The PDK used here is ASAP7 with modified .lib files: the timing, capacitance and power values were changed, while the .lef, .gds and wire RC files are unchanged. All results below are for the modified .lib, and differ from what the original PDK gives.

**src/rtl/sa_rdata_channel.sv**
```systemverilog
// sa_rdata_channel
//   Routes the read-data (R) beats from one shared slave to the master that
//   issued the corresponding AR. Granted ARs are recorded as {mst_id, AxLEN}
//   in an in-order FIFO. Each slave beat goes to the master at the FIFO head.
//   A beat counter derives RLAST from the recorded AxLEN and pops the head on
//   the final beat. One registered output stage gives 1-cycle latency and
//   full throughput.
//
// Optional feature (compile-time macro SA_RDATA_RLAST_CHECK_EN):
//   when defined, the slave's RLAST is compared against the counter-derived
//   last on every handshake, and a mismatch sets the sticky rlast_err_o.
//   When undefined, s_RLAST_i is ignored and rlast_err_o is tied to 0.
//
// Ports
//   ACLK_i, ARESETn_i        clock; synchronous active-low reset
//   AR_mst_id_i, AR_AxLEN_i  id / ARLEN of the granted AR
//   AR_fifo_order_wr_en_i    push {id, len} into the order FIFO
//   AR_stall_o               order FIFO full
//   s_R*_i, s_RREADY_o       slave R channel
//   dsp_R*_o, dsp_RREADY_i   per-master R channels (packed, master m at slice m)
//   rlast_err_o              sticky RLAST mismatch flag
module sa_rdata_channel #(
    parameter int MST_AMT          = 3,
    parameter int OUTSTANDING_AMT  = 8,
    parameter int MST_ID_W         = $clog2(MST_AMT),
    parameter int DATA_WIDTH       = 32,
    parameter int RESP_W           = 2,
    parameter int TRANS_DATA_LEN_W = 3
) (
    input  logic                          ACLK_i,
    input  logic                          ARESETn_i,
    input  logic [MST_ID_W-1:0]           AR_mst_id_i,
    input  logic [TRANS_DATA_LEN_W-1:0]   AR_AxLEN_i,
    input  logic                          AR_fifo_order_wr_en_i,
    output logic                          AR_stall_o,
    input  logic [DATA_WIDTH-1:0]         s_RDATA_i,
    input  logic [RESP_W-1:0]             s_RRESP_i,
    input  logic                          s_RLAST_i,
    input  logic                          s_RVALID_i,
    output logic                          s_RREADY_o,
    output logic [DATA_WIDTH*MST_AMT-1:0] dsp_RDATA_o,
    output logic [RESP_W*MST_AMT-1:0]     dsp_RRESP_o,
    output logic [MST_AMT-1:0]            dsp_RLAST_o,
    output logic [MST_AMT-1:0]            dsp_RVALID_o,
    input  logic [MST_AMT-1:0]            dsp_RREADY_i,
    output logic                          rlast_err_o
);

    localparam int PTR_W = (OUTSTANDING_AMT > 1) ? $clog2(OUTSTANDING_AMT) : 1;
    localparam int CNT_W = $clog2(OUTSTANDING_AMT + 1);

    logic [MST_ID_W-1:0]         ord_id  [OUTSTANDING_AMT];
    logic [TRANS_DATA_LEN_W-1:0] ord_len [OUTSTANDING_AMT];
    logic [PTR_W-1:0]            wr_ptr;
    logic [PTR_W-1:0]            rd_ptr;
    logic [CNT_W-1:0]            ord_cnt;
    logic                        order_empty;
    logic                        order_full;
    logic                        push;
    logic                        pop;
    logic [MST_ID_W-1:0]         head_id;
    logic [TRANS_DATA_LEN_W-1:0] head_len;

    logic [TRANS_DATA_LEN_W-1:0] beat_cnt;
    logic                        beat_last;
    logic                        s_hs;
    logic                        out_ready;

    logic                        vld_p1;
    logic [MST_ID_W-1:0]         id_p1;
    logic [DATA_WIDTH-1:0]       data_p1;
    logic [RESP_W-1:0]           resp_p1;
    logic                        last_p1;

    // Pointer increment with explicit wrap so non-power-of-two depths work.
    function automatic logic [PTR_W-1:0] ptr_inc(input logic [PTR_W-1:0] p);
        if (p == PTR_W'(OUTSTANDING_AMT - 1)) begin
            return '0;
        end
        return p + PTR_W'(1);
    endfunction

    assign order_empty = (ord_cnt == '0);
    assign order_full  = (ord_cnt == CNT_W'(OUTSTANDING_AMT));
    assign AR_stall_o  = order_full;
    assign head_id     = ord_id[rd_ptr];
    assign head_len    = ord_len[rd_ptr];

    assign s_RREADY_o  = ~order_empty & (~vld_p1 | out_ready);
    assign s_hs        = s_RVALID_i & s_RREADY_o;
    assign beat_last   = (beat_cnt == head_len);
    assign pop         = s_hs & beat_last;
    // A push while full is accepted only when the head pops in the same
    // cycle, so occupancy stays at the maximum instead of dropping the AR.
    assign push        = AR_fifo_order_wr_en_i & (~order_full | pop);

    always_ff @(posedge ACLK_i) begin
        if (!ARESETn_i) begin
            wr_ptr  <= '0;
            rd_ptr  <= '0;
            ord_cnt <= '0;
        end else begin
            if (push) begin
                wr_ptr <= ptr_inc(wr_ptr);
            end
            if (pop) begin
                rd_ptr <= ptr_inc(rd_ptr);
            end
            case ({push, pop})
                2'b10:   ord_cnt <= ord_cnt + CNT_W'(1);
                2'b01:   ord_cnt <= ord_cnt - CNT_W'(1);
                default: ord_cnt <= ord_cnt;
            endcase
        end
    end

    always_ff @(posedge ACLK_i) begin
        if (push) begin
            ord_id[wr_ptr]  <= AR_mst_id_i;
            ord_len[wr_ptr] <= AR_AxLEN_i;
        end
    end

    // Beat counter: returns to 0 on the last beat, so it never passes AxLEN.
    always_ff @(posedge ACLK_i) begin
        if (!ARESETn_i) begin
            beat_cnt <= '0;
        end else if (s_hs) begin
            beat_cnt <= beat_last ? '0 : beat_cnt + TRANS_DATA_LEN_W'(1);
        end
    end

    // ---- stage p1: registered output beat ----
    always_ff @(posedge ACLK_i) begin
        if (!ARESETn_i) begin
            vld_p1 <= 1'b0;
            id_p1  <= '0;
        end else if (s_hs) begin
            vld_p1 <= 1'b1;
            id_p1  <= head_id;
        end else if (out_ready) begin
            vld_p1 <= 1'b0;
        end
    end

    // Payload is not reset; the output mux forces it to 0 whenever vld_p1 is low.
    always_ff @(posedge ACLK_i) begin
        if (s_hs) begin
            data_p1 <= s_RDATA_i;
            resp_p1 <= s_RRESP_i;
            last_p1 <= beat_last;
        end
    end

    always_comb begin
        dsp_RDATA_o  = '0;
        dsp_RRESP_o  = '0;
        dsp_RLAST_o  = '0;
        dsp_RVALID_o = '0;
        out_ready    = 1'b0;
        for (int m = 0; m < MST_AMT; m++) begin
            if (id_p1 == MST_ID_W'(m)) begin
                out_ready = dsp_RREADY_i[m];
                if (vld_p1) begin
                    dsp_RVALID_o[m]                          = 1'b1;
                    dsp_RDATA_o[m*DATA_WIDTH +: DATA_WIDTH]  = data_p1;
                    dsp_RRESP_o[m*RESP_W +: RESP_W]          = resp_p1;
                    dsp_RLAST_o[m]                           = last_p1;
                end
            end
        end
    end

`ifdef SA_RDATA_RLAST_CHECK_EN
    logic rlast_err;

    always_ff @(posedge ACLK_i) begin
        if (!ARESETn_i) begin
            rlast_err <= 1'b0;
        end else if (s_hs && (s_RLAST_i != beat_last)) begin
            rlast_err <= 1'b1;
        end
    end

    assign rlast_err_o = rlast_err;
`else
    logic unused_rlast;

    assign unused_rlast = s_RLAST_i;
    assign rlast_err_o  = 1'b0;
`endif

endmodule

```
**config.mk**
```make
export PLATFORM = asap7
export DESIGN_NAME = sa_rdata_channel
export DESIGN_NICKNAME = d
export VERILOG_FILES = /design/src/rtl/sa_rdata_channel.sv
export SDC_FILE = /design/constraint.sdc
export NUM_CORES = 1
export LEC_CHECK = 0
export BC_NLDM_LIB_FILES = /design/modified/asap7sc7p5t_AO_RVT_FF_nldm_211120.lib /design/modified/asap7sc7p5t_INVBUF_RVT_FF_nldm_220122.lib /design/modified/asap7sc7p5t_OA_RVT_FF_nldm_211120.lib /design/modified/asap7sc7p5t_SIMPLE_RVT_FF_nldm_211120.lib /design/modified/asap7sc7p5t_SEQ_RVT_FF_nldm_220123.lib
export BUFFER_PORTS_ARGS = -buffer_cell BUFx2_ASAP7_75t_R
export CAP_MARGIN = 20
export CORE_ASPECT_RATIO = 0.7
export CORE_UTILIZATION = 35
export CORNER = BC
export CTS_CLUSTER_SIZE = 30
export DETAILED_ROUTE_END_ITERATION = 8
export SLEW_MARGIN = 15
export SYNTH_ARGS = -nofsm -noshare
export SYNTH_HDL_FRONTEND = slang
export SYNTH_SLANG_ARGS = --single-unit
```
**constraint.sdc**
```tcl
# times in ps, capacitances in fF
create_clock -name ACLK_i -period 400 [get_ports ACLK_i]
set_input_delay 120 -clock ACLK_i [delete_from_list [all_inputs] [get_ports ACLK_i]]
set_output_delay 120 -clock ACLK_i [all_outputs]
set_load 5 [all_outputs]
```
**asap7_excerpts/config.mk**
```make
# Some lines of asap7/config.mk
# A value set with ?= is a default, which the design's own settings replace.
export DONT_USE_CELLS          = *x1p*_ASAP7* *xp*_ASAP7*
export DONT_USE_CELLS          += SDF* ICG*
export IO_PLACER_H             ?= M4
export IO_PLACER_V             ?= M5
export PLACE_DENSITY ?= 0.60
export MIN_ROUTING_LAYER       ?= M2
export MIN_CLK_ROUTING_LAYER   ?= M4
export MAX_ROUTING_LAYER       ?= M7
```
**asap7_excerpts/tech.lef**
```lef
# Some lines of asap7/lef/asap7_tech_1x_201209.lef
LAYER M2
  TYPE ROUTING ;
  DIRECTION HORIZONTAL ;
  WIDTH 0.018 ;
  PITCH 0.045 0.036 ;
END M2
LAYER M3
  TYPE ROUTING ;
  DIRECTION VERTICAL ;
  PITCH 0.036 ;
  WIDTH 0.018 ;
END M3
LAYER M4
  TYPE ROUTING ;
  DIRECTION HORIZONTAL ;
  PITCH 0.048 ;
  WIDTH 0.024 ;
END M4
LAYER M5
  TYPE ROUTING ;
  DIRECTION VERTICAL ;
  PITCH 0.048 ;
  WIDTH 0.024 ;
END M5
LAYER M6
  TYPE ROUTING ;
  DIRECTION HORIZONTAL ;
  PITCH 0.064 ;
  WIDTH 0.032 ;
END M6
LAYER M7
  TYPE ROUTING ;
  DIRECTION VERTICAL ;
  PITCH 0.064 ;
  WIDTH 0.032 ;
  TYPE ROUTING ;
  DIRECTION VERTICAL ;
END M7
# Some lines of asap7/lef/asap7sc7p5t_28_R_1x_220121a.lef
SITE asap7sc7p5t
  CLASS CORE ;
  SIZE 0.054 BY 0.270 ;
END asap7sc7p5t
```
**asap7_excerpts/setRC.tcl**
```tcl
# Some lines of asap7/setRC.tcl
# kohm/um and fF/um, for estimates until the routed wires are extracted.
set_layer_rc -layer M2 -resistance 4.62311E-02 -capacitance 1.84542E-01
set_layer_rc -layer M3 -resistance 3.63251E-02 -capacitance 1.53955E-01
set_layer_rc -layer M4 -resistance 2.03083E-02 -capacitance 1.89434E-01
set_layer_rc -layer M5 -resistance 1.93005E-02 -capacitance 1.71593E-01
set_layer_rc -layer M6 -resistance 1.18619E-02 -capacitance 1.76146E-01
set_layer_rc -layer M7 -resistance 1.25311E-02 -capacitance 1.47030E-01
set_wire_rc -signal -resistance 3.23151E-02 -capacitance 1.73323E-01
set_wire_rc -clock -resistance 5.13971E-02 -capacitance 1.44549E-01
```
**asap7_excerpts/modified/cells.lib**
```liberty
/* modified .lib: these are not the original PDK's values */
/* Excerpt of the modified library that the flow read. It holds, for a selection of cell families,
   the type with the most total area after synthesis of run 1. Some cells of the worst setup path
   after layout of run 1 are included. Some of that path's arcs have their delay table, with only
   the index points near the path's slews and loads. Further tables are examples, with their first
   few index points only. Units and nominal conditions, the same in each file, are given once. Other
   cells, attributes and tables are omitted. */
/* /design/modified/asap7sc7p5t_AO_RVT_FF_nldm_211120.lib (modified) */
library (asap7sc7p5t_AO_RVT_FF_nldm_211120) {
  delay_model : table_lookup;
  capacitive_load_unit (1,ff);
  leakage_power_unit : "1pW";
  time_unit : "1ps";
  voltage_unit : "1V";
  nom_voltage : 0.77;
  lu_table_template (delay_template_7x7_x1) {
    variable_1 : input_net_transition;
    variable_2 : total_output_net_capacitance;
  }
  power_lut_template (power_template_7x7_x1) {
    variable_1 : input_transition_time;
    variable_2 : total_output_net_capacitance;
  }
  cell (AO21x1_ASAP7_75t_R) {
    area : 0.08748;
    leakage_power () {
      value : 95.9577;
    }
    pin (Y) {
      direction : output;
      function : "(A1 * A2) + (B)";
      max_capacitance : 46.08;
      timing () {
        related_pin : "A1";
        timing_sense : positive_unate;
        timing_type : combinational;
        cell_rise (delay_template_7x7_x1) {
          index_1 ("5, 10, 20");
          index_2 ("0.72, 1.44");
          values ( \
            "7.13719, 8.45385", \
            "7.64539, 8.96419", \
            "8.48679, 9.82972" \
          );
        }
      }
      internal_power () {
        related_pin : "B";
        when : "(!A1 * !A2)";
        rise_power (power_template_7x7_x1) {
          index_1 ("5, 10");
          index_2 ("0.72, 1.44");
          values ( \
            "0.0697553, 0.0730369", \
            "0.0664059, 0.0691062" \
          );
        }
      }
    }
    pin (A1) {
      direction : input;
      capacitance : 0.514607;
    }
    pin (A2) {
      direction : input;
      capacitance : 0.526364;
    }
    pin (B) {
      direction : input;
      capacitance : 0.526604;
    }
  }
}
/* /design/modified/asap7sc7p5t_INVBUF_RVT_FF_nldm_220122.lib (modified) */
library (asap7sc7p5t_INVBUF_RVT_FF_nldm_211120) {
  lu_table_template (delay_template_7x7_x1) {
    variable_1 : input_net_transition;
    variable_2 : total_output_net_capacitance;
  }
  cell (BUFx2_ASAP7_75t_R) {
    area : 0.0729;
    leakage_power () {
      value : 119.161;
    }
    pin (Y) {
      direction : output;
      function : "A";
      max_capacitance : 92.16;
      timing () {
        related_pin : "A";
        timing_sense : positive_unate;
        timing_type : combinational;
        cell_rise (delay_template_7x7_x1) {
          index_1 ("5, 10");
          index_2 ("1.44, 2.88, 5.76, 11.52");
          values ( \
            "8.72644, 10.2991, 13.0879, 18.3647", \
            "9.775, 11.3437, 14.1341, 19.41" \
          );
        }
      }
    }
    pin (A) {
      direction : input;
      capacitance : 0.473174;
    }
  }
  cell (BUFx3_ASAP7_75t_R) {
    area : 0.08748;
    pin (Y) {
      direction : output;
      function : "A";
      max_capacitance : 92.16;
      timing () {
        related_pin : "A";
        timing_sense : positive_unate;
        timing_type : combinational;
        cell_fall (delay_template_7x7_x1) {
          index_1 ("20, 40, 80");
          index_2 ("11.52, 23.04");
          values ( \
            "17.6857, 23.8619", \
            "21.0363, 27.2418", \
            "25.7157, 31.9689" \
          );
        }
      }
    }
    pin (A) {
      direction : input;
      capacitance : 0.568681;
    }
  }
  cell (INVx1_ASAP7_75t_R) {
    area : 0.04374;
    leakage_power () {
      value : 25.1145;
    }
    pin (Y) {
      direction : output;
      function : "!A";
      max_capacitance : 46.08;
      timing () {
        related_pin : "A";
        timing_sense : negative_unate;
        timing_type : combinational;
        cell_fall (delay_template_7x7_x1) {
          index_1 ("20, 40");
          index_2 ("1.44, 2.88");
          values ( \
            "6.40093, 9.04611", \
            "8.20052, 11.7774" \
          );
        }
      }
    }
    pin (A) {
      direction : input;
      capacitance : 0.683716;
    }
  }
}
/* /design/modified/asap7sc7p5t_OA_RVT_FF_nldm_211120.lib (modified) */
library (asap7sc7p5t_OA_RVT_FF_nldm_211120) {
  lu_table_template (delay_template_7x7_x1) {
    variable_1 : input_net_transition;
    variable_2 : total_output_net_capacitance;
  }
  cell (OA211x2_ASAP7_75t_R) {
    area : 0.11664;
    leakage_power () {
      value : 82.4025;
    }
    pin (Y) {
      direction : output;
      function : "(A1 * B * C) + (A2 * B * C)";
      max_capacitance : 92.16;
      timing () {
        related_pin : "A1";
        timing_sense : positive_unate;
        timing_type : combinational;
        cell_rise (delay_template_7x7_x1) {
          index_1 ("5, 10, 20");
          index_2 ("1.44, 2.88");
          values ( \
            "13.7449, 15.7929", \
            "14.7529, 16.7329", \
            "16.6936, 18.7217" \
          );
        }
      }
    }
    pin (A1) {
      direction : input;
      capacitance : 0.443756;
    }
    pin (A2) {
      direction : input;
      capacitance : 0.467744;
    }
    pin (B) {
      direction : input;
      capacitance : 0.358354;
    }
    pin (C) {
      direction : input;
      capacitance : 0.366754;
    }
  }
}
/* /design/modified/asap7sc7p5t_SIMPLE_RVT_FF_nldm_211120.lib (modified) */
library (asap7sc7p5t_SIMPLE_RVT_FF_nldm_250407) {
  lu_table_template (delay_template_7x7) {
    variable_1 : input_net_transition;
    variable_2 : total_output_net_capacitance;
  }
  power_lut_template (power_template_7x7) {
    variable_1 : input_transition_time;
    variable_2 : total_output_net_capacitance;
  }
  cell (AND3x1_ASAP7_75t_R) {
    area : 0.08748;
    cell_leakage_power : 48.3617;
    leakage_power () {
      value : 48.3617;
    }
    pin (Y) {
      direction : output;
      function : "(A * B * C)";
      max_capacitance : 46.08;
      timing () {
        related_pin : "A";
        timing_sense : positive_unate;
        timing_type : combinational;
        cell_rise (delay_template_7x7) {
          index_1 ("5, 10, 20");
          index_2 ("0.72, 1.44, 2.88");
          values ( \
            "10.262, 11.9299, 14.7778", \
            "11.0801, 12.7387, 15.5822", \
            "12.7018, 14.3691, 17.2216" \
          );
        }
      }
    }
    pin (A) {
      direction : input;
      capacitance : 0.450792;
    }
    pin (B) {
      direction : input;
      capacitance : 0.422588;
    }
    pin (C) {
      direction : input;
      capacitance : 0.445338;
    }
  }
  cell (FAx1_ASAP7_75t_R) {
    area : 0.20412;
    cell_leakage_power : 197.785;
    leakage_power () {
      value : 197.785;
    }
    pin (CON) {
      direction : output;
      function : "(!A * !B) + (!A * !CI) + (!B * !CI)";
      max_capacitance : 46.08;
      timing () {
        related_pin : "A";
        timing_sense : negative_unate;
        timing_type : combinational;
        cell_rise (delay_template_7x7) {
          index_1 ("5, 10, 20");
          index_2 ("0.72, 1.44");
          values ( \
            "10.1132, 12.8347", \
            "11.0883, 13.819", \
            "12.872, 15.6025" \
          );
        }
      }
    }
    pin (SN) {
      direction : output;
      function : "(A * B * !CI) + (A * !B * CI) + (!A * B * CI) + (!A * !B * !CI)";
      max_capacitance : 46.08;
    }
    pin (A) {
      direction : input;
      capacitance : 1.32813;
    }
    pin (B) {
      direction : input;
      capacitance : 1.45729;
    }
    pin (CI) {
      direction : input;
      capacitance : 1.07334;
    }
  }
  cell (NAND2x1_ASAP7_75t_R) {
    area : 0.08748;
    cell_leakage_power : 87.6274;
    leakage_power () {
      value : 87.6274;
    }
    pin (Y) {
      direction : output;
      function : "(!A) + (!B)";
      max_capacitance : 46.08;
      timing () {
        related_pin : "A";
        timing_sense : negative_unate;
        timing_type : combinational;
        cell_rise (delay_template_7x7) {
          index_1 ("5, 10");
          index_2 ("0.72, 1.44, 2.88");
          values ( \
            "5.89375, 7.41547, 10.3735", \
            "7.13942, 8.67023, 11.6484" \
          );
        }
      }
    }
    pin (A) {
      direction : input;
      capacitance : 0.917133;
    }
    pin (B) {
      direction : input;
      capacitance : 0.918467;
    }
  }
  cell (NOR2x1_ASAP7_75t_R) {
    area : 0.08748;
    cell_leakage_power : 51.8364;
    leakage_power () {
      value : 51.8364;
    }
    pin (Y) {
      direction : output;
      function : "(!A * !B)";
      max_capacitance : 46.08;
      timing () {
        related_pin : "B";
        timing_sense : negative_unate;
        timing_type : combinational;
        cell_rise (delay_template_7x7) {
          index_1 ("10, 20, 40, 80");
          index_2 ("0.72, 1.44, 2.88");
          values ( \
            "4.77799, 6.12956, 8.6097", \
            "5.92719, 7.73663, 10.6395", \
            "7.46681, 9.81877, 13.6091", \
            "9.48474, 12.564, 17.5679" \
          );
        }
      }
      internal_power () {
        related_pin : "B";
        rise_power (power_template_7x7) {
          index_1 ("5, 10");
          index_2 ("0.72, 1.44, 2.88");
          values ( \
            "0.518672, 0.530658, 0.540299", \
            "0.505345, 0.515285, 0.528385" \
          );
        }
      }
    }
    pin (A) {
      direction : input;
      capacitance : 0.91513;
    }
    pin (B) {
      direction : input;
      capacitance : 0.92752;
    }
  }
  cell (OR3x1_ASAP7_75t_R) {
    area : 0.08748;
    cell_leakage_power : 61.1576;
    leakage_power () {
      value : 61.1576;
    }
    pin (Y) {
      direction : output;
      function : "(A) + (B) + (C)";
      max_capacitance : 46.08;
      timing () {
        related_pin : "C";
        timing_sense : positive_unate;
        timing_type : combinational;
        cell_fall (delay_template_7x7) {
          index_1 ("10, 20");
          index_2 ("5.76, 11.52, 23.04, 46.08");
          values ( \
            "22.2997, 31.0519, 48.1567, 82.2182", \
            "23.3873, 32.1478, 49.2392, 83.3069" \
          );
        }
      }
    }
    pin (A) {
      direction : input;
      capacitance : 0.581789;
    }
    pin (B) {
      direction : input;
      capacitance : 0.545736;
    }
    pin (C) {
      direction : input;
      capacitance : 0.575179;
    }
  }
  cell (TIELOx1_ASAP7_75t_R) {
    area : 0.04374;
    cell_leakage_power : 1.59875;
    leakage_power () {
      value : 1.59875;
    }
    pin (L) {
      direction : output;
      function : "0";
    }
  }
  cell (XNOR2x2_ASAP7_75t_R) {
    area : 0.16038;
    cell_leakage_power : 104.968;
    leakage_power () {
      value : 104.968;
    }
    pin (Y) {
      direction : output;
      function : "(A * B) + (!A * !B)";
      max_capacitance : 92.16;
      timing () {
        related_pin : "A";
        timing_sense : non_unate;
        timing_type : combinational;
        cell_rise (delay_template_7x7) {
          index_1 ("5, 10");
          index_2 ("1.44, 2.88");
          values ( \
            "12.2338, 13.5716", \
            "12.9155, 14.2565" \
          );
        }
      }
    }
    pin (A) {
      direction : input;
      capacitance : 0.757568;
    }
    pin (B) {
      direction : input;
      capacitance : 0.710038;
    }
  }
}
/* /design/modified/asap7sc7p5t_SEQ_RVT_FF_nldm_220123.lib (modified) */
library (asap7sc7p5t_SEQ_RVT_FF_nldm_220123) {
  lu_table_template (delay_template_7x7) {
    variable_1 : input_net_transition;
    variable_2 : total_output_net_capacitance;
  }
  power_lut_template (passive_power_template_7x1) {
    variable_1 : input_transition_time;
  }
  cell (DFFHQNx1_ASAP7_75t_R) {
    area : 0.2916;
    leakage_power () {
      value : 116.037;
    }
    pin (QN) {
      direction : output;
      function : "IQN";
      max_capacitance : 46.08;
      timing () {
        related_pin : "CLK";
        timing_sense : non_unate;
        timing_type : rising_edge;
        cell_rise (delay_template_7x7) {
          index_1 ("10, 20, 40");
          index_2 ("0.72, 1.44, 2.88");
          values ( \
            "33.9147, 37.0745, 42.3093", \
            "36.376, 39.576, 44.8039", \
            "39.9336, 43.1394, 48.3655" \
          );
        }
      }
    }
    pin (CLK) {
      direction : input;
      capacitance : 0.50635;
      internal_power () {
        when : "(!D * !QN)";
        fall_power (passive_power_template_7x1) {
          index_1 ("5, 10");
          values ( \
            "0.613148, 0.608199" \
          );
        }
      }
    }
    pin (D) {
      direction : input;
      capacitance : 0.602709;
    }
    ff (IQN,IQNN) {
      clocked_on : "CLK";
      next_state : "!D";
    }
  }
}
```
The following results are with the modified .lib, not the original.
Word-level counts from Yosys, hierarchy flattened
Memories as Yosys holds them, arrays and structs flattened. A register that Yosys moved wholly into a read port is not among the register bits.
Index checks and enable logic that the tools add are counted.
{ "totals": {"regBits": 49, "ramBits": 40, "inputBits": 47, "output_inout_bits": 111, "elab_cells": 74, "mem_count": 2} }
{ "classes": {"add_sub_neg": 5, "n_eq_ne": 8, "muxes": 37, "n_bitwise": 9, "n_reduce_logical": 5} }
{ "mem_list": {"columns": ["memory", "words", "width", "read_ports", "rd_ports_with_merged_regs", "wr", "line_no", "source"], "rows": [
  ["ord_len", 8, 3, 1, 1, 1, "53", "logic [TRANS_DATA_LEN_W-1:0] ord_len [OUTSTANDING_AMT];"],
  ["ord_id", 8, 2, 1, 1, 1, "52", "logic [MST_ID_W-1:0] ord_id [OUTSTANDING_AMT];"]
]} }
{ "op_table": {"columns": ["cell", "n"], "rows": [
  ["2-to-1 mux 32 bit", 4],
  ["2-to-1 mux 1 bit", 21],
  ["2-to-1 mux 3 bit", 7],
  ["adder 3 x 1 -> 3 bit, second input constant", 3],
  ["2-to-1 mux 2 bit", 4],
  ["case mux 4 bit (2 select lines)", 1],
  ["equality test 3 bit, second input constant", 2],
  ["adder 4 x 1 -> 4 bit, second input constant", 1],
  ["bitwise AND 1 bit", 4],
  ["equality test 2 x 1 -> 1 bit, second input constant", 2],
  ["equality test 2 bit, second input constant", 2],
  ["equality test 4 bit, second input constant", 1],
  ["logical NOT 4 bit", 1],
  ["nonzero test 2 bit", 2],
  ["subtractor 4 x 1 -> 4 bit, second input constant", 1],
  ["equality test 3 bit", 1],
  ["inverter 1 bit", 3],
  ["logical NOT 2 bit", 1],
  ["OR 1 bit", 2],
  ["logical NOT 1 bit", 1]
]} }

Depth between registers and ports, before layout
Gate-level depths: netlist of run 1.
{ "depth": {"word_depth": 13, "mapped_depth": 14} }

Worst setup path before layout of run 1
No wires, ideal clock.
{ "synth_timing": {"kind": "input -> output", "start": "input port dsp_RREADY_i[0]", "end": "output port s_RREADY_o", "arrival_time_ps": 163.3, "slack_ps": 116.7, "cell_stages": 4, "n_path_buf": 0, "path_cell_list": "AND2x2 > AO21x1 > AO221x1 > AND2x2"} }
{ "synth_via": {"elab_chain_len": 5} }
{ "synth_lines": {"columns": ["item", "line_no", "source"], "rows": [
  ["from (decl)", "45", "input logic [MST_AMT-1:0] dsp_RREADY_i,"],
  ["2-to-1 mux 1 bit (3 in series)", "162", "if (id_p1 == MST_ID_W'(m)) begin"],
  ["OR 1 bit", "89", "assign s_RREADY_o = ~order_empty & (~vld_p1 | out_ready);"],
  ["bitwise AND 1 bit", "89", null],
  ["to (decl)", "40", "output logic s_RREADY_o,"]
]} }
Every way passes these cells.

Worst setup path in the final report of run 1
{ "layout_timing": {"start": "register id_p1[0], read port of ord_id", "end": "output port dsp_RDATA_o[68]"} }
{ "layout_via": {"elab_chain_len": 2} }
{ "layout_lines": {"columns": ["item", "line_no", "source"], "rows": [
  ["from (decl)", "70", "logic [MST_ID_W-1:0] id_p1;"],
  ["equality test 2 bit", "162", null],
  ["2-to-1 mux 32 bit", "162", null],
  ["to (decl)", "41", "output logic [DATA_WIDTH*MST_AMT-1:0] dsp_RDATA_o,"]
]} }
Every way passes these cells.

Use of the excerpt's cells after synthesis of run 1
{ "synth_cell_usage": {"columns": ["lib_cell", "n", "total_area_um2"], "rows": [
  ["DFFHQNx1", 94, 27.410],
  ["NOR2x1", 150, 13.122],
  ["AO21x1", 65, 5.686],
  ["AND3x1", 38, 3.324],
  ["NAND2x1", 33, 2.887],
  ["INVx1", 62, 2.712],
  ["BUFx2", 35, 2.552],
  ["OA211x2", 16, 1.866],
  ["OR3x1", 12, 1.050],
  ["BUFx3", 9, 0.787],
  ["XNOR2x2", 3, 0.481],
  ["FAx1", 1, 0.204],
  ["TIELOx1", 1, 0.044],
  ["other types (20)", 92, 10.410],
  ["total", 611, 72.536]
]} }

Worst setup path after layout of run 1, arc by arc
Extracted parasitics: loads include the wires, and delays are computed at the effective capacitance, not at the whole load.
{ "layout_launch": {"kind": "register -> output", "launch_clk_at_ps": 32.2} }
{ "layout_path_arcs": {"columns": ["lib_cell", "pins", "edge_in_out", "input_wire_delay_ps", "input_slew_ps", "load_cap_fF", "arc_delay_ps"], "rows": [
  ["DFFHQNx1", "CLK to QN", "rise to rise", 0.0, 15.4, 2.50, 42.2],
  ["INVx1", "A to Y", "rise to fall", 0.2, 23.0, 2.83, 9.2],
  ["OR3x1", "C to Y", "fall to fall", 0.4, 12.2, 18.61, 37.8],
  ["BUFx3", "A to Y", "fall to fall", 8.4, 71.6, 20.60, 26.0],
  ["NOR2x1", "B to Y", "fall to rise", 7.5, 36.9, 0.65, 7.0],
  ["BUFx2", "A to Y", "rise to rise", 0.1, 8.9, 5.39, 13.2]
]} }
{ "layout_capture": {"arrival_time_ps": 184.7, "required_ps": 280.0, "slack_ps": 95.3} }

The following results are with the modified .lib, not the original.
==> results of run 1 <==
## metrics by stage
step	hold slack, ps	power, mW
after floorplan	33.1	0.907
after global placement	33.1	0.953
after detailed placement	33.1	0.960
after CTS	33.4	1.16
after global routing	34.0	1.20
final	33.4	1.16
## registers in the layout (all words and copies together) (netlist names), 2 cells and up, named ones only
| register | flops |
|---|---|
| beat_cnt | 3 |
| data_p1 | 32 |
| id_p1 | 2 |
| ord_cnt | 4 |
| ord_id | 16 |
| ord_len | 24 |
| rd_ptr | 3 |
| resp_p1 | 2 |
| wr_ptr | 3 |
## cell type report
type | instances | area, um^2 | share of cell area [%]
multi-input combinational | 403 | 38.0 | 44.6
inverter | 62 | 2.71 | 3.18
timing repair buffer | 159 | 11.9 | 14.0
tap | 88 | 2.57 | 3.01
clock inverter | 7 | 1.62 | 1.90
clock buffer | 9 | 0.919 | 1.08
sequential | 94 | 27.4 | 32.2
tie | 1 | 0.0437 | 0.0514
## power by group through the flow
stage | sequential [mW] | clock, mW | combinational (mW)
after floorplan | 0.588 | 0 | 0.319
final | 0.598 | 0.206 | 0.351
after global placement | 0.608 | 0 | 0.345
after CTS | 0.599 | 0.210 | 0.353
after global routing | 0.607 | 0.221 | 0.372
after detailed placement | 0.609 | 0 | 0.351
## worst max-delay path, delay by kind of cell (launching register included)
| kind | cells | cell delay (ps) |
|---|---|---|
| buf+inv | 3 | 48 |
| simple gates | 2 | 45 |
| flops | 1 | 42 |
## synth_stat cells (all sizes together)
library cell,count,share of area (%)
NOR3,1,0.22
AND3,40,4.9
AND4,6,0.84
AO32,11,1.8
OR3,12,1.4
NOR2,150,18
AOI211,1,0.24
AND2,21,2.6
OR4,3,0.42
AO21,85,11
BUF,51,6.0
AO211,2,0.64
AOI21,1,0.16
OA211,16,2.6
OA31,1,0.30
OA21,4,0.56
TIELO,1,0.060
AND5,1,0.16
INV,62,3.7
FA,1,0.28
OR2,3,0.36
NAND3,2,0.44
DFFHQN,94,38
XNOR2,3,0.66
XOR2,1,0.22
OAI21,3,0.48
AO221,2,0.40
NAND2,33,4.0
## path summary, 6_finish.rpt
kind         depth (start not counted)  slack [ps]              end          start
min reg2reg                          2          33    ord_len[4][0]  ord_len[4][0]
max                                  5          95  dsp_RDATA_o[68]       id_p1[0]
max reg2reg                          8         155        wr_ptr[2]      flip-flop
min                                  2          33    ord_len[4][0]  ord_len[4][0]
## logic make-up (layout without fill, tap and decap cells)
logic type      count (synthesis)  in the layout
buf+inv                       113            237
fa+ha+maj                       1              1
xor+xnor                        4              4
compound gates                126            126
flops                          94             94
simple gates                  272            272
other cells                     1              1
## per-layer routing
layer	GRT usage (%)	vias to the layer above
M6	0	0
M4	2.62	139
M7	0	-
M5	2.98	0
M1	-	2205
M3	13.0	360
M2	16.5	2818
==> results.md, run 1 <==
* Nets at 778
* WL M4 at 167 um
* Clock root cell: BUFx4
* Core outline area at 204 um^2
* PortBufs at around 160
* Initial core utilization at 35.6%
* Die Y at 14.0 um
* Seq cells post-synth at 94
* Initial drt markers at 112
* F_max at 3.28 GHz
* Row count at between 40 and 50
* Top fanout value on the critical path at 19
* Placement Cell Area at 82.6 um^2
* Non-Filler Instances at 823
* Insertion delay to the later sink of the worst-skew pair at around 33 ps
* Area grow syn2layout at 17.4%
* Post-route core utilization at roughly two fifths
* Vias in the first global route at 5140
* Largest net degree at the start of global routing at 55
* Post-synthesis compound-gate area fraction at 17.8%
* WL M2 at 644 um
* Post-route ant nets at 0
* M3 wire length at a little under 700 um
* Antenna cells at 0
* Req. time, crit path at 280 ps
* Area share of fa/ha/maj cells after synthesis at 0.281%
* Sw frac at between 40% and 50%
* Cells after DPL at 807
* Slew HR at 66.3%
* First-pass GRT wire length at 2480 um
* Hold_buf cts at 0
* Slowest cell on crit path: DFFHQNx1
* Nature of the critical path endpoint: output port
* Final Max Tran Viols at 0
* Full die area at 270 um^2
* Total track usage at 7.14%
* Max cap viols at 0
* Maximum VDD drop at 3.38 mV
* H-tree depth at 3
* Worst Path Arrival at 185 ps
* Largest stage delay, worst path at 42 ps
* DRC Markers at 0
* Cell Chain, Critical Path: INVx1 -> OR3x1 -> BUFx3 -> NOR2x1 -> BUFx2
* Critical Path Start Type: flip-flop
* Most frequent cells in the layout: 155 x BUFx2, 150 x NOR2x1, 94 x DFFHQNx1
* Ports at 158
* Post-CTS Setup Inserts at 0
* Pre-CTS WS at between 90 and 100 ps
* Drt wl/cell at 1.97 um
* Crit path kind: reg2out
* Drt pass-1 iters at 3
* HPWL after detailed placement at around 1300 um
* Pint at between 0.6 and 0.7 mW
* Clock power frac at 17.8%
* Gpl congestion at about 0.56
* P_sw at roughly 0.47 mW
* Comb pwr share at 30.4%
* Synth unique cells at 33
* Vias/cell at 6.71
* Run status: complete, no violations
* Cell Pwr Density at 13600 mW/mm^2
* Grt ovf at 0
* Fin crit period at approximately 300 ps
* Most common cell after layout, fill and taps aside: BUFx2
* Synth warn at 1
* Fill count at roughly 1000
* Final Cell Area at 85.2 um^2
* Largest family of logic cells by synthesized area: simple AND/OR/NAND/NOR gates
* XOR/XNOR Fraction of Synth Area at 0.884%
* Setup WS post-layout at 95.3 ps
* Total number of vias at between 5000 and 6000
* Deepest clock path buffer count at 2
* Period utilization at around three quarters
* Least-Margin Pin Slew at ~110 ps
* Hold crit path type: reg2reg
* Sequential Power Share at 51.8%
* Hold Vio Cnt, Final at 0
* Routed wire length at 1620 um
* Post-synthesis simple-gate area fraction at between 30% and 40%
* Synth Net Count at 659
* Die width at 19.2 um
* Post-synthesis cell count at 611
* RSZ-0062 raised after global routing: no
* Final setup viols at 0
* Setup TNS at 0 ps
* Reg clk slew, reported paths at 16 ps
* Avg Cell Area, Syn at 0.119 um^2
* Max layer used: M5
* Post-Syn Area at 72.5 um^2
* Share of cells above drive strength 1 at between 30% and 40%
* Clk sinks at 94
* TritonCTS clock tree: built
* TritonCTS Buffers at 9
* Leakage power at 51.4 nW
* PostCTS Resize Cnt at 0
* Clock Skews at 3.06 ps
* Seq/Total Area, Yosys at 37.8%
(Power assumes the default switching activity.)
==> run 2, diff against run 1 <==
==> constraint.sdc (replaced) <==
# times in ps, capacitances in fF
create_clock -name ACLK_i -period 270 [get_ports ACLK_i]
set_input_delay 81 -clock ACLK_i [delete_from_list [all_inputs] [get_ports ACLK_i]]
set_output_delay 81 -clock ACLK_i [all_outputs]
set_load 5 [all_outputs]
The following results are with the modified .lib, not the original.
==> run 2 against run 1 <==
Core utilization decreased by 0.41 points. Sequential cell count unchanged. First-iteration DRC count decreased by 40%. Largest cell class unchanged. Clock skew increased by 0.070 ps. Critical endpoint unchanged.
==> results.md, run 2 (synthesized netlist as in run 1, its figures left out) <==
* Cell Pwr Density at 20000 mW/mm^2 (+47%)
* Critical Path Start Type: flip-flop
* PortBufs at 155 (unchanged)
* Slew HR at 67.9% (+1.5 points)
* Most frequent cells in the layout: 155 x BUFx2, 150 x NOR2x1, 94 x DFFHQNx1
* Leakage power at 51.5 nW (+0.25%)
* Cell Chain, Critical Path: INVx1 -> OR3x1 -> BUFx6f -> NOR2x1 -> BUFx2
* Hold_buf cts at 0 (unchanged)
* Core outline area at 204 um^2 (unchanged)
* CP top delay family: flip-flops
* Max reg flops at 32 (unchanged)
* Top fanout value on the critical path at 27 (+8)
* Ports at 158 (unchanged)
* Crit path kind: reg2out
* Full die area at 270 um^2 (unchanged)
* Vias/cell at 6.60 (-1.6%)
* H-tree depth at 3 (unchanged)
* Nature of the critical path endpoint: output port
* Total track usage at 7.15% (+0.0097 points)
* CP Buf/Inv Count at 3 (unchanged)
* Drt pass-1 iters at 4 (+1)
* Hold path cells at 2 (unchanged)
* R2R Path End: wr_ptr[2]
* Worst Path Arrival at 166 ps (-19 ps)
* Gpl congestion at 0.575 (+2.9%)
* Vias in the first global route at 5110 (-0.58%)
* Min-Delay Endpoint: ord_len[4][0]
* Clock root cell: BUFx4
* Run status: complete, no violations
* Die width at 19.2 um (unchanged)
* Setup TNS at 0 ps (unchanged)
* R2R cell count at 10 (+2)
* Least-Margin Pin Slew at 103 ps (-4.94 ps)
* Area grow syn2layout at 16.3%
* DRC Markers at 0 (unchanged)
* Period utilization at 91.6%
* Fin crit period at roughly 250 ps
* Largest net degree at the start of global routing at 72 (+31%)
* Largest stage delay, worst path at 41 ps (about the same)
* F_max at roughly 4.0 GHz
* Cells after DPL at 810 (+0.37%)
* Deepest clock path buffer count at 2 (unchanged)
* Max cap viols at 0 (unchanged)
* Req. time, crit path at 189 ps (-91 ps)
* Power Total at 1.68 mW (+46%)
* Reg clk slew, reported paths at 16 ps (about the same)
* TritonCTS Buffers at 9 (unchanged)
* Final setup viols at 0 (unchanged)
* Row count at 44 (unchanged)
* PostCTS Resize Cnt at 0 (unchanged)
* WHS at 33.9 ps (+0.478 ps)
* Die Y at 14.0 um (unchanged)
* Clk sinks at 94 (unchanged)
* Maximum VDD drop at 4.62 mV (+37%)
* Hold Vio Cnt, Final at 0 (unchanged)
* Slowest cell on crit path: DFFHQNx1
* Largest Register: data_p1
* First-pass GRT wire length at 2470 um (-0.20%)
* Nets at 781 (+0.39%)
* HPWL after detailed placement at 1280 um (+0.20%)
* R2r setup slk at 57 ps (-98 ps)
* TritonCTS clock tree: built
* Insertion delay to the later sink of the worst-skew pair at 33 ps (about the same)
* Post-CTS Setup Inserts at 0 (unchanged)
* Post-route ant nets at 0 (unchanged)
* Drt wl/cell at 1.97 um (+0.38%)
* RSZ-0062 raised after global routing: no
* Total number of vias at 5453 (-1.2%)
* Initial core utilization at 35.6% (unchanged)
* Sequential cell area at 27.4 um^2 (unchanged)
* Antenna cells at 0 (unchanged)
* Final Max Tran Viols at 0 (unchanged)
* Fill count at 1061 (+3.3%)
* Share of cells above drive strength 1 at 34.0% (+0.27 points)
* Registers with the most flip-flops: data_p1: 32 flops, ord_len: 24 flops, ord_id: 16 flops
* Setup WS post-layout at 22.8 ps (-72.5 ps)
* Most common cell after layout, fill and taps aside: BUFx2
* Initial drt markers at 67 (-40%)
* Hold Crit Start: ord_len[4][0]
* CP Depth at 5 (unchanged)
* Pre-CTS WS at 46.4 ps (-47.2 ps)
* Routed wire length at 1630 um (+0.74%)
* Grt ovf at 0 (unchanged)
* Multi-input gate area at 38.0 um^2 (unchanged)
* Non-Filler Instances at 826 (+0.36%)
* Clock Skews at 3.13 ps (+0.0702 ps)
* Hold crit path type: reg2reg
[run 2: cell types whose count changed in the layout (fill, tap and decap cells not counted), sizes merged]
cell,change
CKINVDC,-4
BUF,+3
INV,+4
[run 2: area by class of cell]
type / instances / share of cell area, %
Clock buffer: 9 / 1.09
Clock inverter: 7 / 0.692
Inverter: 62 / 3.22
Multi-Input combinational cell: 403 / 45.1
Sequential cell: 94 / 32.5
Tap cell: 88 / 3.04
Tie cell: 1 / 0.0519
Timing Repair Buffer: 162 / 14.3
[run 2: worst max-delay path by stage]
stage | slack (ps) | from | to
after floorplan | 53 | dsp_RREADY_i[0] | ord_cnt[2]
after global placement | 46 | dsp_RREADY_i[0] | s_RREADY_o
after detailed placement | 46 | dsp_RREADY_i[0] | s_RREADY_o
after CTS | 30 | id_p1[0] | dsp_RDATA_o[68]
after global routing | 20 | id_p1[0] | dsp_RDATA_o[68]
final | 23 | id_p1[0] | dsp_RDATA_o[68]
[run 2: metrics by stage]
step	area, um^2	util (%)
6_report	84.3	41.3
5_1_grt	84.3	41.3
4_1_cts	84.3	41.3
3_5_place_dp	82.8	40.6
3_3_place_gp	82.8	40.6
2_1_floorplan	72.5	-
[run 2: worst register-to-register path: stages, from the launching register on]
cell	delay (ps)
DFFHQNx1	64
BUFx3	22
NOR2x1	6
AO21x1	10
AO21x1	11
OR3x1	17
AND5x1	12
AO32x1	12
BUFx3	15
NAND2x1	25
AND3x2	15
[run 2: where the power goes]
part / switching (mW) / internal, mW / total (mW)
combinational: 0.296 / 0.230 / 0.526
sequential: 0.191 / 0.693 / 0.884
clock: 0.187 / 0.0881 / 0.275
total: 0.673 / 1.01 / 1.68
[run 2: per-layer routing]
| layer | vias to the layer above | global-route usage, % | wire [um] |
|---|---|---|---|
| M7 | - | 0 | 0 |
| M6 | 0 | 0 | 0 |
| M5 | 0 | 2.89 | 124 |
| M4 | 145 | 2.55 | 144 |
| M3 | 308 | 13.0 | 694 |
| M2 | 2788 | 16.7 | 666 |
| M1 | 2212 | - | - |
==> run 3, diff against run 2 <==
--- a/config.mk
+++ b/config.mk
@@ -6,13 +6,14 @@
 export NUM_CORES = 1
 export LEC_CHECK = 0
 export BC_NLDM_LIB_FILES = /design/modified/asap7sc7p5t_AO_RVT_FF_nldm_211120.lib /design/modified/asap7sc7p5t_INVBUF_RVT_FF_nldm_220122.lib /design/modified/asap7sc7p5t_OA_RVT_FF_nldm_211120.lib /design/modified/asap7sc7p5t_SIMPLE_RVT_FF_nldm_211120.lib /design/modified/asap7sc7p5t_SEQ_RVT_FF_nldm_220123.lib
-export BUFFER_PORTS_ARGS = -buffer_cell BUFx2_ASAP7_75t_R
 export CAP_MARGIN = 20
 export CORE_ASPECT_RATIO = 0.7
 export CORE_UTILIZATION = 35
 export CORNER = BC
 export CTS_CLUSTER_SIZE = 30
 export DETAILED_ROUTE_END_ITERATION = 8
+export DONT_BUFFER_PORTS = 1
+export PLACE_DENSITY_LB_ADDON = 0.3
 export SLEW_MARGIN = 15
 export SYNTH_ARGS = -nofsm -noshare
 export SYNTH_HDL_FRONTEND = slang
The following results are with the modified .lib, not the original.
==> run 3 against run 2 <==
Critical path depth decreased by 1. Design area decreased by 14%. Sequential cell count unchanged. Worst setup slack improved by 4.7 ps. Die area unchanged. First-iteration DRC count decreased by 3.0%. Non-clock buffer count decreased by 155. Maximum frequency increased by 1.9%. Critical path type unchanged. Critical endpoint is now dsp_RDATA_o[70]. Largest cell class unchanged.
==> results.md, run 3 (synthesized netlist as in run 1, its figures left out) <==
* Worst Path Arrival at 162 ps (-5 ps)
* Max reg flops at 32 (unchanged)
* Largest net degree at the start of global routing at 72 (unchanged)
* Post-route ant nets at 0 (unchanged)
* Cell Chain, Critical Path: INVx1 -> OR3x1 -> BUFx3 -> NOR2x1
* Leakage power at 38.3 nW (-26%)
* Sequential cell area at 27.4 um^2 (unchanged)
* RSZ-0062 raised after global routing: no
* Hold Vio Cnt, Final at 0 (unchanged)
* Least-Margin Pin Slew at 119 ps (+15.8 ps)
* Slowest cell on crit path: DFFHQNx1
* DRC Markers at 0 (unchanged)
* Largest stage delay, worst path at 42 ps (about the same)
* TritonCTS Buffers at 9 (unchanged)
* Max cap viols at 0 (unchanged)
* Insertion delay to the later sink of the worst-skew pair at 33 ps (about the same)
* Grt ovf at 0 (unchanged)
* Run status: complete, no violations
* Fin crit period at 243 ps (-4.69 ps)
* WL M2 at 594 um (-11%)
* PortBufs at 0 (-100%)
* Nature of the critical path endpoint: output port
* Largest Register: data_p1
* Post-route core utilization at 35.7% (-5.6 points)
* Registers with the most flip-flops: data_p1: 32 flops, ord_len: 24 flops, ord_id: 16 flops
* Final setup viols at 0 (unchanged)
* Total number of vias at 4886 (-10%)
* Gpl congestion at 0.593 (+3.1%)
* Share of cells above drive strength 1 at 16.5% (-18 points)
* Most frequent cells in the layout: 150 x NOR2x1, 94 x DFFHQNx1, 65 x AO21x1
* H-tree depth at 3 (unchanged)
* Reg clk slew, reported paths at 16 ps (about the same)
* Total track usage at 6.68% (-0.48 points)
* Top fanout value on the critical path at 36 (+33%)
* F_max at 4.12 GHz (+1.9%)
* PostCTS Resize Cnt at 0 (unchanged)
* Nets at 626 (-20%)
* Period utilization at 89.8% (-1.7 points)
* Full die area at 270 um^2 (unchanged)
* Slew HR at 62.9% (-4.9 points)
* Initial core utilization at 35.6% (unchanged)
* Core outline area at 204 um^2 (unchanged)
* Clock root cell: BUFx4
* Multi-input gate area at 38.0 um^2 (unchanged)
* Crit path kind: reg2out
* Vias in the first global route at 4500 (-12%)
* HPWL after detailed placement at 1180 um (-7.6%)
* Antenna cells at 0 (unchanged)
* Initial drt markers at 65 (-3.0%)
* CP Buf/Inv Count at 2 (-1)
* Drt wl/cell at 2.28 um (+15%)
* Most common cell after layout, fill and taps aside: NOR2x1
* Die width at 19.2 um (unchanged)
* Routed wire length at 1530 um (-6.3%)
* Clock Skews at 3.30 ps (+0.172 ps)
* Req. time, crit path at 189 ps (about the same)
* M3 wire length at 643 um (-7.3%)
* Setup TNS at 0 ps (unchanged)
* TritonCTS clock tree: built
* Cell Pwr Density at 22400 mW/mm^2 (+12%)
* Hold_buf cts at 0 (unchanged)
* Maximum VDD drop at 4.15 mV (-10%)
* CP top delay family: flip-flops
* Row count at 44 (unchanged)
* Deepest clock path buffer count at 2 (unchanged)
* Vias/cell at 7.28 (+10%)
* Critical Path Start Type: flip-flop
* Hold crit path type: reg2reg
* First-pass GRT wire length at 2270 um (-8.2%)
* Ports at 158 (unchanged)
* Die Y at 14.0 um (unchanged)
* Final Max Tran Viols at 0 (unchanged)
* WL M4 at 180 um (+25%)
* Fill count at 975 (-8.1%)
* Area grow syn2layout at 0.483%
* Clk sinks at 94 (unchanged)
* Drt pass-1 iters at 4 (unchanged)
* Post-CTS Setup Inserts at 0 (unchanged)
-- run 3: changes by cell type in the layout (fill, tap and decap cells not counted), sizes merged --
cell  change
BUF     -153
INV       -2
-- run 3: layout make-up --
| type | count | area share [%] |
|---|---|---|
| clock buffers | 11 | 1.54 |
| clock inverters | 5 | 0.560 |
| multi-input cells | 403 | 52.2 |
| inverters | 62 | 3.72 |
| tie cells | 1 | 0.0600 |
| well taps | 88 | 3.52 |
| flip-flops and latches | 94 | 37.6 |
| repair buffers | 7 | 0.840 |
-- run 3: path summary, 6_finish.rpt --
kind | from | end | slack (ps) | cells after the start
worst max-delay path | id_p1[0] | dsp_RDATA_o[70] | 27 | 4
worst min-delay path | ord_len[4][2] | ord_len[4][2] | 34 | 2
worst max register to register | flip-flop | ord_id[1][0] | 47 | 9
worst min register to register | ord_len[4][2] | ord_len[4][2] | 34 | 2
-- run 3: power by group --
group | total, mW | internal [mW] | switching [mW]
registers | 0.886 | 0.693 | 0.193
logic | 0.470 | 0.194 | 0.276
clock network | 0.279 | 0.0992 | 0.179
-- run 3: stage by stage --
| stage | cell area, um^2 | std cells | setup WS [ps] | hold WS, ps | power, mW |
|---|---|---|---|---|---|
| 2_1_floorplan | 72.5 | 611 | 52.8 | 33.1 | 1.34 |
| 3_3_place_gp | 71.4 | 655 | 46.1 | 33.3 | 1.36 |
| 3_5_place_dp | 71.4 | 655 | 44.8 | 33.4 | 1.37 |
| 4_1_cts | 72.9 | 671 | 37.6 | 33.6 | 1.64 |
| 5_1_grt | 72.9 | 671 | 23.5 | 34.2 | 1.70 |
| 6_report | 72.9 | 671 | 27.4 | 33.9 | 1.63 |
-- run 3: per-layer routing --
layer | global-route usage [%] | part of all wire, %
M6 | 0 | 0
M2 | 15.0 | 39
M3 | 12.1 | 42
M7 | 0 | 0
M5 | 2.76 | 7.1
M4 | 2.94 | 12
-- run 3: worst min-delay path, cell delays in order (launching register included) --
cell	delay, ps
DFFHQNx1	34
INVx1	4
AO32x1	8
